`src/rtl/haraka_feeder.sv`:
```
// Haraka-512 host front end: gathers a 512-bit block from a 64-bit stream, sequences the core,
// and returns a 256-bit truncated digest as four 64-bit words. Optional macro: HARAKA_FEEDFWD_EN.
module haraka_feeder #(
  parameter int unsigned TIMEOUT = 16
) (
  input  logic         clk,
  input  logic         reset,
  input  logic [63:0]  s_data,
  input  logic         s_valid,
  output logic         s_ready,
  output logic [63:0]  m_data,
  output logic         m_valid,
  input  logic         m_ready,
  output logic [511:0] core_in,
  output logic         core_start,
  input  logic [511:0] core_out,
  input  logic         core_done,
  output logic         busy,
  output logic         err
);

  localparam int unsigned WORD_W = 64;
  localparam int unsigned LANES  = 8;
  localparam int unsigned TCNT_W = 8;

  typedef enum logic [1:0] {ST_LOAD, ST_RUN, ST_WAIT, ST_DRAIN} state_e;

  state_e                          state_q, state_d;
  logic [LANES-1:0][WORD_W-1:0]    blk_q, blk_d;
  logic [2:0]                      wcnt_q, wcnt_d;
  logic [1:0]                      dcnt_q, dcnt_d;
  logic [TCNT_W-1:0]               tcnt_q, tcnt_d;
  logic [2:0][WORD_W-1:0]          dig_q, dig_d;
  logic [WORD_W-1:0]               m_data_q, m_data_d;
  logic                            start_q, start_d;
  logic                            err_q, err_d;
  logic [LANES-1:0][WORD_W-1:0]    res_c;
  logic                            unused_res_c;

`ifdef HARAKA_FEEDFWD_EN
  assign res_c = core_out ^ blk_q;
`else
  assign res_c = core_out;
`endif

  // Digest keeps lanes 1,3,4,6 only; the remaining lanes are dropped by truncation.
  assign unused_res_c = ^{res_c[0], res_c[2], res_c[5], res_c[7]};

  always_ff @(posedge clk or negedge reset) begin
    if (!reset) begin
      state_q  <= ST_LOAD;
      blk_q    <= '0;
      wcnt_q   <= '0;
      dcnt_q   <= '0;
      tcnt_q   <= '0;
      dig_q    <= '0;
      m_data_q <= '0;
      start_q  <= 1'b0;
      err_q    <= 1'b0;
    end else begin
      state_q  <= state_d;
      blk_q    <= blk_d;
      wcnt_q   <= wcnt_d;
      dcnt_q   <= dcnt_d;
      tcnt_q   <= tcnt_d;
      dig_q    <= dig_d;
      m_data_q <= m_data_d;
      start_q  <= start_d;
      err_q    <= err_d;
    end
  end

  always_comb begin
    state_d  = state_q;
    blk_d    = blk_q;
    wcnt_d   = wcnt_q;
    dcnt_d   = dcnt_q;
    tcnt_d   = tcnt_q;
    dig_d    = dig_q;
    m_data_d = m_data_q;
    start_d  = 1'b0;
    err_d    = err_q;
    unique case (state_q)
      ST_LOAD: begin
        if (s_valid) begin
          blk_d[wcnt_q] = s_data;
          wcnt_d        = wcnt_q + 3'd1;
          if (wcnt_q == 3'd7) begin
            state_d = ST_RUN;
            start_d = 1'b1;
          end
        end
      end
      ST_RUN: begin
        tcnt_d  = '0;
        state_d = ST_WAIT;
      end
      ST_WAIT: begin
        tcnt_d = tcnt_q + TCNT_W'(1);
        if (core_done) begin
          // First digest word goes straight to the output register so it is valid next cycle.
          m_data_d = res_c[1];
          dig_d    = {res_c[6], res_c[4], res_c[3]};
          dcnt_d   = '0;
          state_d  = ST_DRAIN;
        end else if (tcnt_q == TCNT_W'(TIMEOUT - 1)) begin
          err_d   = 1'b1;
          state_d = ST_LOAD;
        end
      end
      ST_DRAIN: begin
        if (m_ready) begin
          dcnt_d   = dcnt_q + 2'd1;
          m_data_d = dig_q[0];
          dig_d    = {WORD_W'(0), dig_q[2:1]};
          if (dcnt_q == 2'd3) begin
            state_d = ST_LOAD;
          end
        end
      end
      default: state_d = ST_LOAD;
    endcase
  end

  assign s_ready    = (state_q == ST_LOAD);
  assign m_valid    = (state_q == ST_DRAIN);
  assign busy       = (state_q != ST_LOAD);
  assign m_data     = m_data_q;
  assign core_in    = blk_q;
  assign core_start = start_q;
  assign err        = err_q;

endmodule

```
`config.mk`:
```
export PLATFORM = asap7
export DESIGN_NAME = haraka_feeder
export DESIGN_NICKNAME = d
export VERILOG_FILES = /design/src/rtl/haraka_feeder.sv
export SDC_FILE = /design/constraint.sdc
export NUM_CORES = 1
export LEC_CHECK = 0
export BUFFER_PORTS_ARGS = -buffer_cell BUFx2_ASAP7_75t_R
export CORE_AREA = 1.5 1.5 37.7 37.9
export CORNER = BC
export CTS_BUF_LIST = BUFx8_ASAP7_75t_R BUFx16f_ASAP7_75t_R
export DETAILED_ROUTE_END_ITERATION = 10
export DIE_AREA = 0 0 39.2 39.4
export GPL_TIMING_DRIVEN = 0
export PLACE_DENSITY = 0.7
export SLEW_MARGIN = 20
export SYNTH_ARGS = -nofsm -noshare
export SYNTH_HDL_FRONTEND = slang
export SYNTH_SLANG_ARGS = --single-unit
```
`constraint.sdc`:
```
# times in ps, capacitances in fF
create_clock -name clk -period 540 [get_ports clk]
set_input_delay 108 -clock clk [delete_from_list [all_inputs] [get_ports clk]]
set_output_delay 108 -clock clk [all_outputs]
set_load 1 [all_outputs]
```
==> results of run 1 <==
## path summary, 6_finish.rpt
path / slack [ps] / cells after the start / to / from
max in group asynchronous: 205 / 4 / m_data[40] / reset
min reg2reg: 38 / 1 / err / err
max: 194 / 5 / m_valid / state_q[1]
min in group clk: 37 / 2 / dig_q[175] / core_out[431]
max reg2reg: 288 / 7 / core_in[202] / state_q[0]
min: 35 / 1 / core_in[465] / reset
## cells by family after synthesis
logic type | count (synthesis)
AOI/OAI and AO/OA | 984
DFF | 785
other | 1
and+or+nand+nor | 744
buffers and inverters | 1027
xor gates and xnor gates | 3
## sequential cells by signal (all words and copies together), names as in the netlist
register / flops
m_data: 64
err: 1
core_in: 512
wcnt_q: 3
core_start: 1
dig_q: 192
dcnt_q: 2
state_q: 2
tcnt_q: 8
## cell usage in the layout (no fill, tap or decap), drive strengths merged, types with 134 or more instances in the layout
cell type,count
AND2,258
AO21,396
AO221,192
BUF,1201
DFFASRHQN,785
INV,813
NAND2,134
NOR2,323
OA21,322
TIEHI,785
## layout make-up
type	instances	area, µm²
Buffer	237	24.5
Clock buffer	50	14.3
Clock inverter	28	3.40
Fill cell	6667	649
Inverter	790	34.6
Multi-Input combinational cell	1731	172
Sequential cell	785	298
Tap cell	336	9.80
Tie cell	785	34.3
Timing Repair Buffer	914	69.0
## metal layers
metal  wire [µm]  vias to the layer above  global-route usage [%]
M1             -                    13800                       -
M2          5350                    22500                    28.8
M3          8040                     3933                    25.5
M4          3610                      599                    8.31
M5           792                       14                    3.40
M6             8                        4                  0.0319
M7            14                        -                  0.0924
## critical path, cell delays in order, from the launching register on
cell         delay (ps)
DFFASRHQNx1          41
BUFx4f               20
OR2x2                25
INVx3                14
BUFx2                27
BUFx2                22
## per-stage QoR
step / setup WS [ps] / util [%] / total power (W)
after global routing: 185 / 50.4 / 0.0116
final: 194 / 50.4 / 0.0112
after floorplan: 304 / - / 0.00792
after detailed placement: 243 / 49.0 / 0.00967
after CTS: 188 / 50.4 / 0.0112
after global placement: -630 / 48.8 / 0.00975
## report_power, final
part           switching, W  internal (W)  total, W
clock              0.000814      0.000783   0.00160
sequential         0.000648       0.00388   0.00453
combinational       0.00241       0.00269   0.00511
==> impl_metrics.tcl, run 1 <==
set metrics [dict create \
    max-cap-violations 0 \
    max_freq_mhz 2890 \
    start_util_pct 40.4 \
    cts_buffers 43 \
    post_cts_resized 0 \
    synth_comb_area_leader "compound AO/OA/AOI/OAI gates" \
    ys.flop_type "DFFASRHQNx1" \
    hold_slack_ps 34.5 \
    synth-adder-area-share_pct 0 \
    async_flop_share_pct 100 \
    h-tree-depth 2 \
    leakagePower_nw 316 \
    end_kind "output pin" \
    crit_type "reg -> out" \
    netlist_area_um2 529 \
    min_period_over_period_pct 64.1 \
    finalHoldViolCount 0 \
    postLayoutCellArea_um2 660 \
    grt_max_degree 96 \
    antenna_cells 0 \
    syn_to_final_growth_pct 24.7 \
    cts_tree "built" \
    placed_cell_area_um2 642 \
    wl_per_cell_um 3.15 \
    chipHeight_um 39.4 \
    routed_wl_um 17800 \
    dp_cells 5578 \
    status "complete, no violations" \
    grt_remaining_overflow 0 \
    routed_via_density 7.22 \
    ir_drop_mv 4.93 \
    hold_path.class "in -> async" \
    synth-simple-area-share_pct 12.5 \
    cts_buffer_depth 3 \
    avgSynthCellArea_um2 0.149 \
    fin_cells 5656 \
    yosys-top-cells-area "DFFASRHQNx1 (56%), AO21x1 (6.5%), INVx1 (6.5%)" \
    yosys_warnings 1 \
    final_layout_size_suffix_gt1_share_pct 35.1 \
    tightest_slew_ps 281 \
    drtIter0Drc 1357 \
    cp_max_fo 10 \
    synth_xor_area_share_pct 0.0910 \
    ys_ff_latch 785 \
    tns_ps 0 \
    syn_inst 3544 \
    start_kind "flip-flop" \
    placeableCoreArea_um2 1310 \
    chipWidth_um 39.2 \
    path_clk_slew_ps 15 \
    arrival_ps 238 \
    dp_hpwl_um 14400 \
    root_buffer "BUFx8" \
    firstDrtPassIters 5 \
    drv_slew 0 \
    skew_ps 9.29 \
    synth_top_area_share_pct 56.3 \
    postCtsHoldBufs 0 \
    yosys.area.top_type "DFFASRHQNx1" \
    period_needed_ps 346 \
    grt_pass1_vias 35200 \
    crit_required_ps 432 \
    grt_usage_pct 13.3 \
    clock-sinks 785 \
    drc 0 \
    powerDensity_nw_per_um2 17000 \
    gp_congestion 0.650 \
    grt_pass1_wl_um 24500 \
    die_area_um2 1540 \
    synthTopCellsByCount "INVx1 (786), DFFASRHQNx1 (785), AO21x1 (396)" \
    grt_setup_unrepaired "false" \
    relSlewSlack_pct 12.3 \
    std_cell_rows 134 \
    io_buffers 905 \
    synth-compound-area-share_pct 20.0 \
    synth.distinct_cells 35 \
    ant_nets 0 \
    finalSetupViolations 0 \
    post-cts-setup-buffers 0 \
    clk_latency_ps 80 \
    vias 40800 \
    final_nets 5868 \
    synth-seq-area-share_pct 56.3 \
    io_pins 1162 \
    yosysMostFrequentCell "INVx1" \
]
(Power assumes the default switching activity.)
==> run 2, diff against run 1 <==
ABC_AREA = 1   (was default)
CORE_AREA = 1.5 1.5 37.9 38.1   (was 1.5 1.5 37.7 37.9)
DIE_AREA = 0 0 39.4 39.6   (was 0 0 39.2 39.4)
PLACE_DENSITY = 0.76   (was 0.7)
clock period = 300 ps   (was 540 ps; I/O delays follow)
==> run 2 against run 1 <==
Effect of this change: the run now ends with negative setup slack unresolved; core utilization grew 4.5 points; non-clock buffer count grew 393; area after synthesis grew 8.1%; first-iteration DRC count shrank 9.5%; critical path type is now in -> async; largest power group unchanged.
==> impl_metrics.tcl, run 2 <==
set metrics [dict create \
    cp_max_fo 102 \
    wl_per_cell_um 3.01 \
    vias 48000 \
    chipWidth_um 39.4 \
    grt_pass1_wl_um 27400 \
    grt_usage_pct 14.6 \
    start_kind "primary input" \
    clock-sinks 785 \
    rr_endpoint "dig_q[41]" \
    powerDensity_nw_per_um2 29100 \
    cts_buffers 43 \
    largest_reg_flops 512 \
    path_clk_slew_ps 15 \
    io_pins 1162 \
    status "finished with violations" \
    ys.flop_type "DFFASRHQNx1" \
    finalSetupViolations 42 \
    wl_m3_um 8990 \
    dp_hpwl_um 15300 \
    synth-adder-area-share_pct 0 \
    yosysMostFrequentCell "NAND2x1" \
    skew_ps 9.24 \
    die_area_um2 1560 \
    routed_via_density 7.28 \
    m2Wirelength_um 6100 \
    syn_inst 4142 \
    synth-compound-area-share_pct 10.6 \
    clk_latency_ps 81 \
    yosys-top-cells-area "DFFASRHQNx1 (52%), NAND2x1 (16%), OR4x1 (6.9%)" \
    m4_length_um 3540 \
    avgSynthCellArea_um2 0.138 \
    synth_top_area_share_pct 52.1 \
    end_kind "async pin" \
    regArea_um2 298 \
    root_buffer "BUFx8" \
    yosys.area.top_type "DFFASRHQNx1" \
    period_needed_ps 314 \
    synth_xor_area_share_pct 0.112 \
    post-place-ws_ps 24.5 \
    leakagePower_nw 345 \
    gp_congestion 0.634 \
    reg2reg_from "state_q[0]" \
    routed_wl_um 19800 \
    drtIter0Drc 1228 \
    firstDrtPassIters 4 \
    syn_to_final_growth_pct 27.3 \
    h-tree-depth 2 \
    min_period_over_period_pct 105 \
    synth-seq-area-share_pct 52.1 \
    cp-startpoint "reset" \
    cts_buffer_depth 3 \
    async_flop_share_pct 100 \
    grt_pass1_vias 41100 \
    placeableCoreArea_um2 1320 \
    synth.distinct_cells 25 \
    yosys_warnings 1 \
    grt_remaining_overflow 0 \
    ant_nets 0 \
    crit_required_ps 401 \
    hold_path.class "in -> reg" \
    hold_slack_ps 6.36 \
    synth-simple-area-share_pct 27.7 \
    violations "negative setup slack" \
    antenna_cells 0 \
    grt_setup_unrepaired "false" \
    synthTopCellsByCount "NAND2x1 (1041), DFFASRHQNx1 (785), INVx1 (729)" \
    max-cap-violations 0 \
    grt_max_degree 103 \
    netlist_area_um2 572 \
    rr_worst_depth 9 \
    io_buffers 905 \
    finalHoldViolCount 0 \
    final_layout_size_suffix_gt1_share_pct 30.5 \
    fill_cells 6631 \
    ys_ff_latch 785 \
    cts_tree "built" \
    crit_end "core_in[182]" \
    timing.final.ws_setup_ps -14.3 \
    multi_input_comb_area_um2 219 \
    tightest_slew_ps 318 \
    drc 0 \
    std_cell_rows 135 \
    drv_slew 0 \
    max_freq_mhz 3180 \
    final_cell_mix "BUFx2 (1477), NAND2x1 (1041), DFFASRHQNx1 (785), TIEHIx1 (785), INVx1 (735)" \
    final_common_cell "BUFx2" \
    ir_drop_mv 8.48 \
    crit_type "in -> async" \
    chipHeight_um 39.6 \
    arrival_ps 415 \
    final_nets 6805 \
    rrSetupSlack_ps 19 \
    start_util_pct 43.2 \
    relSlewSlack_pct 0.695 \
    power_w 0.0212 \
    synth_comb_area_leader "simple AND/OR/NAND/NOR gates" \
]
[run 2: cell count changes after synthesis, moves of 50 or more]
cell and change:
NAND2x1 +910, OR4x1 +378, AND2x2 -253, AO221x1 -192, BUFx2 +138, AO21x1 -135
OA21x2 -64, OAI22x1 +64, INVx1 -57, BUFx3 -51, AO22x2 -50
[run 2: how the worst min path moves through the flow]
stage	startpoint	end	cells after the start
2_1_floorplan	dig_q[128]	dig_q[128]	1
3_3_place_gp	dig_q[178]	dig_q[178]	1
3_5_place_dp	dig_q[139]	dig_q[139]	1
4_1_cts	core_out[409]	dig_q[153]	4
5_1_grt	core_out[274]	dig_q[82]	3
6_report	core_out[274]	dig_q[82]	3
[run 2: cell families (layout without fill, tap and decap cells)]
group | Yosys count | count (layout)
AOI/OAI and AO/OA | 598 | 598
other | 1 | 785
xor gates and xnor gates | 4 | 4
buffers and inverters | 1022 | 2354
and+or+nand+nor | 1732 | 1732
DFF | 785 | 785
[run 2: area by class of cell]
class                   instances  area share [%]
plain buffers                 289            3.09
clock buffers                  48            1.92
clock inverters                31           0.457
inverters                     731            4.40
multi-input cells            2334            30.2
flip-flops and latches        785            40.9
well taps                     338            1.35
tie cells                     785            4.72
repair buffers               1255            13.0
[run 2: metrics by stage]
step	utilization (%)	setup TNS (ps)	instances	cell area [µm²]
final	54.9	-283	6596	728
after global routing	54.9	0	6596	728
after CTS	54.8	0	6591	726
after detailed placement	51.7	0	6178	685
after global placement	51.5	-606057	6169	682
after floorplan	-	0	4926	606
[run 2: worst max-delay path, stage by stage]
cell and delay (ps):
BUFx2 11, BUFx8 16, BUFx16f 16, BUFx24 45, BUFx16f 26, BUFx16f 33
[run 2: timing repair]
action	CTS	global route
resized for setup	2	1
endpoints found under the setup margin	1	79
endpoints found under the hold margin	298	2
setup buffers	1	0
hold buffers	335	2
pin swaps	0	0
cloned	0	2
[run 2: report_power, final]
group / internal [W] / leakage (nW) / total [W] / switching (W)
Sequential: 0.00652 / 88.3 / 0.00756 / 0.00104
Clock: 0.00138 / 15.9 / 0.00288 / 0.00150
Combinational: 0.00458 / 241 / 0.0107 / 0.00616
[run 2: layer usage]
metal  global-route usage, %  vias to the layer above  part of all wire, %
M1                         -                    16300                    -
M2                      32.3                    26000                   31
M3                      27.9                     4848                   45
M4                      7.33                      856                   18
M5                      4.82                       22                  6.0
M6                    0.0430                        4                 0.11
M7                         0                        -                    0
